===== src/rtl/fp_add_seq.sv =====
// Multi-cycle IEEE-754 single-precision adder: one operand pair per handshake,
// stepping compare/swap, serial alignment, add/sub and serial normalization.
module fp_add_seq (
   input  logic        clk,
   input  logic        rst,
   input  logic        in_valid,
   output logic        in_ready,
   input  logic [31:0] a,
   input  logic [31:0] b,
   output logic        out_valid,
   input  logic        out_ready,
   output logic [31:0] result
);

   typedef enum logic [2:0] {IDLE, CMP, ALIGN, ADD, NORM, DONE} state_t;

   state_t      state, state_next;

   logic [31:0] a_q, b_q;
   logic        sign, sub;
   logic [7:0]  exp_q, diff;
   logic [23:0] man_a, man_b;
   logic [24:0] sum;

   // Compare/swap view of the latched operands.
   logic [7:0]  ea, eb, cmp_diff;
   logic [23:0] ma, mb;
   logic        swap, special;

   always_comb begin
      ea       = a_q[30:23];
      eb       = b_q[30:23];
      ma       = (ea == 8'd0) ? 24'd0 : {1'b1, a_q[22:0]};
      mb       = (eb == 8'd0) ? 24'd0 : {1'b1, b_q[22:0]};
      swap     = {eb, mb} > {ea, ma};
      special  = (ea == 8'hFF) || (eb == 8'hFF);
      cmp_diff = swap ? (eb - ea) : (ea - eb);
   end

   // A shift that lands on a normalized (or underflowing) value finishes in
   // the same cycle, so NORM occupies max(shifts, 1) cycles.
   logic [7:0]  exp_inc, exp_dec;
   logic        norm_done;
   logic [31:0] norm_res;

   always_comb begin
      // NOTE: every combinational output gets a default first so no path can
      // leave it unassigned and infer a latch.
      exp_inc   = exp_q + 8'd1;
      exp_dec   = exp_q - 8'd1;
      norm_done = 1'b1;
      norm_res  = 32'h0000_0000;
      if (sum == 25'd0)
         norm_res = 32'h0000_0000;
      else if (sum[24])
         norm_res = (exp_inc == 8'hFF) ? {sign, 8'hFF, 23'h0} : {sign, exp_inc, sum[23:1]};
      else if (sum[23])
         norm_res = {sign, exp_q, sum[22:0]};
      else if (exp_q == 8'd1)
         norm_res = {sign, 31'h0};
      else if (sum[22])
         norm_res = {sign, exp_dec, sum[21:0], 1'b0};
      else if (exp_dec == 8'd1)
         norm_res = {sign, 31'h0};
      else
         norm_done = 1'b0;
   end

   always_comb begin
      state_next = state;
      case (state)
         IDLE:    if (in_valid) state_next = CMP;
         CMP: begin
            if (special)                state_next = DONE;
            else if (cmp_diff == 8'd0)  state_next = ADD;
            else                        state_next = ALIGN;
         end
         ALIGN:   if (diff >= 8'd24 || diff == 8'd1) state_next = ADD;
         ADD:     state_next = NORM;
         NORM:    if (norm_done) state_next = DONE;
         DONE:    if (out_ready) state_next = IDLE;
         default: state_next = IDLE;
      endcase
   end

   // NOTE: registers are updated with non-blocking assignments so every
   // flop samples pre-edge values regardless of statement order.
   always_ff @(posedge clk or posedge rst) begin
      if (rst) state <= IDLE;
      else     state <= state_next;
   end

   always_ff @(posedge clk or posedge rst) begin
      if (rst) begin
         a_q    <= '0;
         b_q    <= '0;
         sign   <= 1'b0;
         sub    <= 1'b0;
         exp_q  <= '0;
         diff   <= '0;
         man_a  <= '0;
         man_b  <= '0;
         sum    <= '0;
         result <= '0;
      end else begin
         case (state)
            IDLE: begin
               if (in_valid) begin
                  a_q <= a;
                  b_q <= b;
               end
            end
            CMP: begin
               if (special) result <= 32'h7FC0_0000;
               sign  <= swap ? b_q[31] : a_q[31];
               sub   <= a_q[31] ^ b_q[31];
               exp_q <= swap ? eb : ea;
               diff  <= cmp_diff;
               man_a <= swap ? mb : ma;
               man_b <= swap ? ma : mb;
            end
            ALIGN: begin
               // Truncating alignment: bits shifted past the LSB are dropped.
               if (diff >= 8'd24) begin
                  man_b <= '0;
                  diff  <= '0;
               end else begin
                  man_b <= man_b >> 1;
                  diff  <= diff - 8'd1;
               end
            end
            ADD: begin
               sum <= sub ? ({1'b0, man_a} - {1'b0, man_b})
                          : ({1'b0, man_a} + {1'b0, man_b});
            end
            NORM: begin
               if (norm_done) begin
                  result <= norm_res;
               end else begin
                  sum   <= {sum[23:0], 1'b0};
                  exp_q <= exp_dec;
               end
            end
            default: ;
         endcase
      end
   end

   assign in_ready  = (state == IDLE);
   assign out_valid = (state == DONE);

endmodule


===== config.mk =====
export PLATFORM = asap7
export DESIGN_NAME = fp_add_seq
export DESIGN_NICKNAME = d
export VERILOG_FILES = /design/src/rtl/fp_add_seq.sv
export SDC_FILE = /design/constraint.sdc
export NUM_CORES = 1
export LEC_CHECK = 0
export ABC_AREA = 1
export BUFFER_PORTS_ARGS = -buffer_cell BUFx2_ASAP7_75t_R
export CORE_MARGIN = 0.75
export CORE_UTILIZATION = 50
export CORNER = TC
export CTS_BUF_LIST = BUFx4_ASAP7_75t_R BUFx8_ASAP7_75t_R BUFx16f_ASAP7_75t_R
export DETAILED_ROUTE_END_ITERATION = 8
export GPL_TIMING_DRIVEN = 0
export PLACE_DENSITY = 0.69
export RECOVER_POWER = 25
export SYNTH_ARGS = -nofsm -noshare
export SYNTH_HDL_FRONTEND = slang
export SYNTH_SLANG_ARGS = --single-unit

===== constraint.sdc =====
# times in ps, capacitances in fF
create_clock -name clk -period 763 [get_ports clk]
set_input_delay 114.45 -clock clk [delete_from_list [all_inputs] [get_ports clk]]
set_output_delay 114.45 -clock clk [all_outputs]
set_load 1 [all_outputs]

# ---- After elaboration in Yosys (flattened, before gate mapping)
# Index checks and enable logic that the tools add are counted.
dict set report word_totals {
  wordCells 92
  reg_bits 190
}
dict set report op_classes {
  n_bitwise 1
  n_addsub 7
  n_reduce_logical 15
  order_cmp 2
  n_eq_ne 17
  muxes 39
}
# operator count
set ops {}
lappend ops {{2-to-1 mux 32 bit} 8}
lappend ops {{2-to-1 mux 24 bit} 4}
lappend ops {{one-hot mux 32 bit (2 select lines)} 1}
lappend ops {{2-to-1 mux 25 bit} 2}
lappend ops {{one-hot mux 25 bit (2 select lines)} 1}
lappend ops {{one-hot mux 24 bit (2 select lines)} 1}
lappend ops {{> comparator 32 bit} 1}
lappend ops {{2-to-1 mux 8 bit} 4}
lappend ops {{one-hot mux 8 bit (2 select lines)} 2}
lappend ops {{2-to-1 mux 31 bit} 1}
lappend ops {{adder 24 x 24 -> 25 bit} 1}
lappend ops {{logical NOT 25 bit} 1}
lappend ops {{subtractor 24 x 24 -> 25 bit} 1}
lappend ops {{== test 8 x 1 -> 1 bit (second input constant)} 3}
lappend ops {{== test 8 bit (second input constant)} 3}
lappend ops {{logical NOT 8 bit} 3}
lappend ops {{2-to-1 mux 23 bit} 1}
lappend ops {{one-hot mux 3 bit (6 select lines)} 1}
lappend ops {{subtractor 8 x 1 -> 8 bit (second input constant)} 2}
lappend ops {{subtractor 8 bit} 2}
lappend ops {{2-to-1 mux 3 bit} 5}
lappend ops {{!= test 2 bit (second input constant)} 5}
lappend ops {{adder 8 x 1 -> 8 bit (second input constant)} 1}
lappend ops {{>= comparator 8 x 5 -> 1 bit (second input constant)} 1}
lappend ops {{12 further kinds} 26}

# ---- Logic depth before layout (Yosys ltp)
# Gate-level depths: netlist of the first run.
dict set report logic_depth {
  ltp_word 10
  mapped_depth 19
  mapped_depth_nobuf 16
}

# ---- Least setup slack after synthesis of the first run
# No wires, ideal clock.
dict set report synth_timing {
  kind {register to register}
  start {register b_q[24]}
  end {register sign}
  required_time_ps 736.2
  n_path_buf 3
  path_stages_with_launch 16
  setup_slack_ps 302.0
  setup_ps 26.8
  t_arrival_ps 434.2
  synth_period_minus_slack_ps 461.0
  cell_sequence {DFFASRHQNx1 > AND4x2 > BUFx2 > AOI21x1 > XOR2x2 > NOR2x1 > NAND2x1 > NOR2x1 > NAND2x1 > NOR2x1 > NAND2x1 > OAI21x1 > BUFx6f > BUFx3 > AO21x1 > OAI22x1}
}
dict set report synth_between {
  elab_chain_len 4
}
# element line
set synth_lines {}
lappend synth_lines {{from (decl)} 19} ;# logic [31:0] a_q, b_q;
lappend synth_lines {{from (signal assigned)} 96} ;# b_q <= '0;
lappend synth_lines {{from (signal assigned)} 110} ;# b_q <= b;
lappend synth_lines {{logical NOT 8 bit} 34} ;# mb = (eb == 8'd0) ? 24'd0 : {1'b1, b_q[22:0]};
lappend synth_lines {{2-to-1 mux 24 bit} 34}
lappend synth_lines {{> comparator 32 bit (*)} 35} ;# swap = {eb, mb} > {ea, ma};
lappend synth_lines {{2-to-1 mux 1 bit (*)} 115} ;# sign <= swap ? b_q[31] : a_q[31];
lappend synth_lines {{to (signal assigned)} 115}
lappend synth_lines {{to (decl)} 20} ;# logic sign, sub;
# Every way passes the cells marked *; elsewhere a longest branch is shown, timed or not.
# A chain may end at the register's enable or synchronous reset.

# ---- Worst setup path after layout of the first run
dict set report layout_timing {
  start {register b_q[24]}
  end {register man_a[9]}
}
dict set report layout_between {
  elab_chain_len 4
}
# element line
set layout_lines {}
lappend layout_lines {{logical NOT 8 bit} 34}
lappend layout_lines {{2-to-1 mux 24 bit} 34}
lappend layout_lines {{> comparator 32 bit} 35}
lappend layout_lines {{2-to-1 mux 24 bit (*)} 119} ;# man_a <= swap ? mb : ma;
lappend layout_lines {{to (signal assigned)} 119}
lappend layout_lines {{to (decl)} 22} ;# logic [23:0] man_a, man_b;
# Marks and branches as above.

==> results.sh, run 1 <==
export IMPL_status="completed"
export IMPL_worst_path_buf_inv=3
export IMPL_synth_cells=1883
export IMPL_numPortBuffers=101
export IMPL_synth_area_per_cell_um2=0.124
export IMPL_cp_required_ps=819
export IMPL_multi_input_area_um2=142
export IMPL_drive_gt1_share_pct=23.1
export IMPL_coreArea_um2=460
export IMPL_dr_wl_m4_um=383
export IMPL_die_x_um=23.1
export IMPL_tns_ps=0
export IMPL_yosys_area_top_type_share_pct=30.9
export IMPL_m3_length_mm=2.76
export IMPL_die_area_um2=533
export IMPL_grt_ovfl_total=0
export IMPL_vias=17300
export IMPL_post_cts_setup_buffers=0
export IMPL_wl_per_cell_um=2.22
export IMPL_grt_start_max_net_pins=60
export IMPL_area_growth_pct=12.0
export IMPL_yosysWarningCount=1
export IMPL_n_fill_cell=2585
export IMPL_synth_flop_cell="DFFASRHQNx1"
export IMPL_die_h_um=23.1
export IMPL_diodes=0
export IMPL_htreeDepth=4
export IMPL_r2r_setup_slack_ps=246
export IMPL_fin_crit_ps=517
export IMPL_critPathMaxStageDelay_ps=87
export IMPL_rows=79
export IMPL_final_hold_violation_count=0
export IMPL_regArea_um2=72.0
export IMPL_grt_usage_pct=12.1
export IMPL_crit_type="register to register"
export IMPL_grt_pass1_vias=15800
export IMPL_cpMaxStageDelayCell="DFFASRHQNx1"
export IMPL_max_freq_mhz=1930
export IMPL_yosys_top_cells_area="DFFASRHQNx1 31%, NAND2x1 9.0%, AOI21x1 8.6%"
export IMPL_drc=0
export IMPL_cp_max_fo=10
export IMPL_r2r_start="b_q[24]$_DFFE_PP0P_"
export IMPL_clk_latency_ps=88
export IMPL_cts_path_max_buffers=2
export IMPL_clock_sinks=190
export IMPL_fin_crit_sh_pct=67.8
export IMPL_setup_viol_count_final=0
export IMPL_ff2ff_path_depth=15
export IMPL_clockRootBuffer="BUFx8"
export IMPL_cp_top_family="simple AND/OR/NAND/NOR gates"
export IMPL_cts_tree="done"
export IMPL_async_reset_ff_share_pct=100
export IMPL_rsz0062_at_grt="false"
export IMPL_synth_seq_area_share_pct=30.9
export IMPL_cap_violations=0
export IMPL_holdPathStages=2
export IMPL_final_net_count=2266
export IMPL_hp_start="a[31]"
export IMPL_synth_common_cells="240 x INVx1, 240 x NAND2x1, 190 x DFFASRHQNx1"
export IMPL_ant_nets=0
export IMPL_wl_m2_mm=2.01
export IMPL_cts_resized=0
export IMPL_wl_mm=5.26
export IMPL_drt_iter0_drc=308
export IMPL_crit_start="b_q[24]$_DFFE_PP0P_"
export IMPL_dr_pass1_iters=4
export IMPL_dp_hpwl_mm=4.40
export IMPL_initial_core_util_pct=50.7
export IMPL_finClkSkew_ps=10.9
export IMPL_synth_cell_types=41
export IMPL_hold_buffers=0
export IMPL_grt_pass1_wl_mm=8.20
export IMPL_cp_start_kind="register"
export IMPL_io_pins=102
export IMPL_maxSlewHeadroom_pct=15.8
export IMPL_vias_per_cell=7.30
export IMPL_cp_data_arrival_time_ps=573
export IMPL_ys_seq_elements=190
export IMPL_r2r_end="man_a[9]$_DFFE_PP0P_"
export IMPL_cp_cell_sequence="AND4x2 -> BUFx2 -> AOI21x1 -> XOR2x2 -> NOR2x1 -> NAND2x1 -> NOR2x1 -> NAND2x1 -> NOR2x1 -> NAND2x1 -> OAI21x1 -> BUFx6f -> BUFx2 -> AO21x1 -> OAI22x1"
export IMPL_path_clk_slew_ps=15
export IMPL_cts_made_buffers=17
export IMPL_holdPathEnd="a_q[31]$_DFFE_PP0P_"
export IMPL_critPathCaptureType="register"
export IMPL_place_congestion=0.618
export IMPL_worst_pin_slew_ps=269
export IMPL_hp_class="input pin to register"
export IMPL_drv_slew=0
export IMPL_syn_area_um2=233
export IMPL_synth_area_leader_cell="DFFASRHQNx1"
[registers in the layout (all words and copies together) (netlist names), 8 cells and up]
name and count:
b_q 32, exp_q 8, man_b 24, sum 25, result 32, a_q 32
diff 8, man_a 24
[layer usage]
layer / global-route usage (%) / share of wire [%] / vias to the layer above
M1: - / - / 6641
M6: 0 / 0 / 0
M2: 28.0 / 38 / 9690
M3: 26.0 / 53 / 862
M4: 2.50 / 7.3 / 90
M5: 2.34 / 2.0 / 0
M7: 0 / 0 / -
[how the worst max path moves through the flow]
stage               slack, ps                     to  depth (start not counted)
floorplan                 129     a_q[0]$_DFFE_PP0P_                          1
global placement          -33    a_q[13]$_DFFE_PP0P_                          2
detailed placement        255   exp_q[1]$_DFFE_PP0P_                         16
CTS                       250  man_b[19]$_DFFE_PP0P_                         16
global route              230  man_b[19]$_DFFE_PP0P_                         16
finish                    246   man_a[9]$_DFFE_PP0P_                         15
[worst register-to-register path, stage delays in order (launching register included)]
cell and delay, ps:
DFFASRHQNx1 87, AND4x2 59, BUFx2 45, AOI21x1 24, XOR2x2 40, NOR2x1 15
NAND2x1 16, NOR2x1 13, NAND2x1 23, NOR2x1 20, NAND2x1 21, OAI21x1 20
BUFx6f 26, BUFx2 36, AO21x1 34, OAI22x1 13
[placed cells by master, fill, tap and decap left out, drive strengths merged, types with 4 or more instances in the layout]
master       n
OR3         19
AOI21      171
NAND2      245
NOR3        13
AND4        18
AOI22       12
OAI21      136
NAND3       26
BUF        224
AO221       14
AND5         4
OR2          5
OR4          4
OA211        5
DFFASRHQN  190
OA21        83
NOR2       194
XNOR2       12
AND3        45
AO22        14
OAI22       25
AO32        16
AND2        93
TIEHI      190
AO21       138
XOR2        54
INV        252
[cell families after synthesis]
logic type               share of synthesized area, %
AND/OR/NAND/NOR                                  26.9
AO/OA/AOI/OAI                                    29.4
buffers and inverters                            8.01
flip-flops                                       30.9
XOR/XNOR                                         4.55
adder cells (fa/ha/maj)                         0.232
other                                          0.0188
[per-stage QoR]
step                      setup WS [ps]  instance area [um2]  utilization, %  hold WS (ps)  std cells
final                               246                  261            56.7          53.7       2367
after floorplan                     129                  241               -          54.8       2072
after global routing                230                  261            56.7          46.8       2367
after CTS                           250                  262            57.0          37.8       2367
after detailed placement            255                  255            55.4          57.1       2335
after global placement            -33.1                  253            55.1          56.8       2331
[area by class of cell]
cell class,instances,share of cell area [%]
Multi-Input combinational cell,1351,54.5
Tap cell,158,1.77
Tie cell,190,3.19
Buffer,100,3.10
Sequential cell,190,27.6
Timing Repair Buffer,105,2.94
Clock buffer,19,2.17
Clock inverter,13,0.654
Inverter,241,4.05
Power of run 1 is left out: the tool's default activity adds up to more than one toggle a clock period on the data nets, which glitch-free logic cannot reach.
==> inputs of run 2 (changes only) <==
--- a/config.mk
+++ b/config.mk
@@ -13,7 +13,7 @@
 export CTS_BUF_LIST = BUFx4_ASAP7_75t_R BUFx8_ASAP7_75t_R BUFx16f_ASAP7_75t_R
 export DETAILED_ROUTE_END_ITERATION = 8
 export GPL_TIMING_DRIVEN = 0
-export PLACE_DENSITY = 0.69
+export PLACE_DENSITY = 0.72
 export RECOVER_POWER = 25
 export SYNTH_ARGS = -nofsm -noshare
 export SYNTH_HDL_FRONTEND = slang
==> constraint.sdc (replaced) <==
# times in ps, capacitances in fF
create_clock -name clk -period 460 [get_ports clk]
set_input_delay 69 -clock clk [delete_from_list [all_inputs] [get_ports clk]]
set_output_delay 69 -clock clk [all_outputs]
set_load 1 [all_outputs]
==> run 2 against run 1 <==
  * Critical endpoint is now diff[1]$_DFFE_PP0P_
  * Register-to-register slack got worse by 250 ps
  * Non-clock buffer count increased by 74
  * Flip-flop and latch count unchanged
  * Final area increased by 4.3%
  * Worst hold slack got worse by 49 ps
  * The run now ends with max-capacitance violations, max-slew violations, negative setup slack unresolved
==> results.sh, run 2 (same netlist as run 1, synthesis figures left out) <==
export IMPL_status="finished, violations left"
export IMPL_violations="max-capacitance violations, max-slew violations, negative setup slack"
export IMPL_worst_pin_slew_ps=571
export IMPL_clk_latency_ps=87
export IMPL_crit_start="a_q[28]$_DFFE_PP0P_"
export IMPL_vias=17800
export IMPL_numPortBuffers=101
export IMPL_setup_viol_count_final=15
export IMPL_cp_data_arrival_time_ps=524
export IMPL_die_h_um=23.1
export IMPL_wl_m2_mm=1.95
export IMPL_grt_start_max_net_pins=74
export IMPL_layout_setup_ws_ps=-4.62
export IMPL_dr_wl_m4_um=437
export IMPL_drv_slew=63
export IMPL_rows=79
export IMPL_drt_iter0_drc=361
export IMPL_dp_hpwl_mm=4.33
export IMPL_final_hold_violation_count=0
export IMPL_maxSlewHeadroom_pct=-78.5
export IMPL_clock_sinks=190
export IMPL_tns_ps=-27.5
export IMPL_placedInstanceArea_um2=254
export IMPL_vias_per_cell=7.28
export IMPL_holdWs_ps=5.20
export IMPL_dr_pass1_iters=4
export IMPL_cp_max_fo=7
export IMPL_grt_usage_pct=12.1
export IMPL_cts_tree="done"
export IMPL_final_cell_mix="228 x INVx1, 223 x NAND2x1, 190 x DFFASRHQNx1, 190 x TIEHIx1, 177 x NOR2x1"
export IMPL_area_growth_pct=16.8
export IMPL_die_x_um=23.1
export IMPL_max_freq_mhz=2150
export IMPL_drc=0
export IMPL_place_congestion=0.618
export IMPL_r2r_setup_slack_ps=-5
export IMPL_cts_path_max_buffers=2
export IMPL_coreArea_um2=460
export IMPL_final_common_cell="INVx1"
export IMPL_m3_length_mm=2.82
export IMPL_initial_core_util_pct=50.7
export IMPL_top_regs="a_q (32), b_q (32), result (32)"
export IMPL_finClkSkew_ps=11.2
export IMPL_die_area_um2=533
export IMPL_io_pins=102
export IMPL_dpl_cell_count=2333
export IMPL_ant_nets=0
export IMPL_grt_ovfl_total=0
export IMPL_hp_start="a[13]"
export IMPL_final_net_count=2340
export IMPL_final_instance_count_excl_fill=2441
export IMPL_diodes=0
export IMPL_cp_required_ps=520
export IMPL_drive_gt1_share_pct=27.6
export IMPL_fin_crit_sh_pct=101
export IMPL_wl_mm=5.33
export IMPL_r2r_start="a_q[28]$_DFFE_PP0P_"
export IMPL_clockRootBuffer="BUFx8"
export IMPL_path_clk_slew_ps=15
export IMPL_htreeDepth=4
export IMPL_hp_class="input pin to register"
export IMPL_crit_type="register to register"
export IMPL_cp_start_kind="register"
export IMPL_grt_pass1_vias=15900
export IMPL_stdcell_area_um2=272
export IMPL_grt_pass1_wl_mm=8.25
export IMPL_cts_made_buffers=17
export IMPL_rsz0062_at_grt="true"
export IMPL_wl_per_cell_um=2.18
export IMPL_critPathCaptureType="register"
export IMPL_fin_crit_ps=465
export IMPL_cap_violations=1
## run 2: cell types whose count changed in the layout (fill, tap and decap cells not counted), moves of 9 or more
cell     delta
BUFx3      +61
BUFx6f     +13
BUFx2       -9
NAND2x1    -17
INVx2      +12
NAND2x2    +17
INVx1      -12
## run 2: what timing repair did
action | CTS | global route
resized for setup | 40 | 56
endpoints found under the hold margin | 0 | 5
cloned | 3 | 4
setup endpoints to repair | 74 | 83
hold buffers | 0 | 1
pin swaps | 13 | 58
setup buffers | 31 | 37
## run 2: area by class of cell
class | instances | area [um2]
Timing Repair Buffer | 179 | 15.2
Tie cell | 190 | 8.31
Fill cell | 2460 | 188
Sequential cell | 190 | 72.0
Tap cell | 158 | 4.61
Inverter | 241 | 10.7
Clock buffer | 17 | 5.31
Multi-Input combinational cell | 1351 | 144
Clock inverter | 15 | 2.61
Buffer | 100 | 9.40
## run 2: worst max-delay path: stages, from the launching register on
cell and delay, ps:
DFFASRHQNx1 68, AND4x2 54, BUFx6f 26, AOI21x1 15
INVx2 17, NAND2x2 12, INVx1 13, NOR2x1 17
NAND2x1 18, NOR2x1 18, NAND2x2 19, NOR2x1 17
NAND2x2 17, OAI21x1 20, BUFx6f 29, BUFx4f 27
AOI21x1 16, OAI21x1 16, AOI21x1 15
## run 2: final timing paths
path	endpoint	cells past startpoint
max	diff[1]$_DFFE_PP0P_	18
min	a_q[13]$_DFFE_PP0P_	2
max reg2reg	diff[1]$_DFFE_PP0P_	18
min reg2reg	result[25]$_DFFE_PP0P_	1
max in group asynchronous	b_q[18]$_DFFE_PP0P_	5
min in group asynchronous	exp_q[1]$_DFFE_PP0P_	3
## run 2: metrics by stage
step / utilization (%) / setup slack [ps]
2_1_floorplan: - / 1.39
3_3_place_gp: 55.1 / -43.3
3_5_place_dp: 55.3 / -46.1
4_1_cts: 57.9 / -1.88
5_1_grt: 59.2 / -16.6
6_report: 59.2 / -4.62
## run 2: per-layer routing
layer | GRT usage, % | part of all wire (%) | vias up
M1 | - | - | 6790
M2 | 28.1 | 37 | 9811
M3 | 25.8 | 53 | 1033
M4 | 2.45 | 8.2 | 128
M5 | 2.42 | 2.2 | 0
M6 | 0 | 0 | 0
M7 | 0 | 0 | -
Power of run 2 is left out for the same reason.
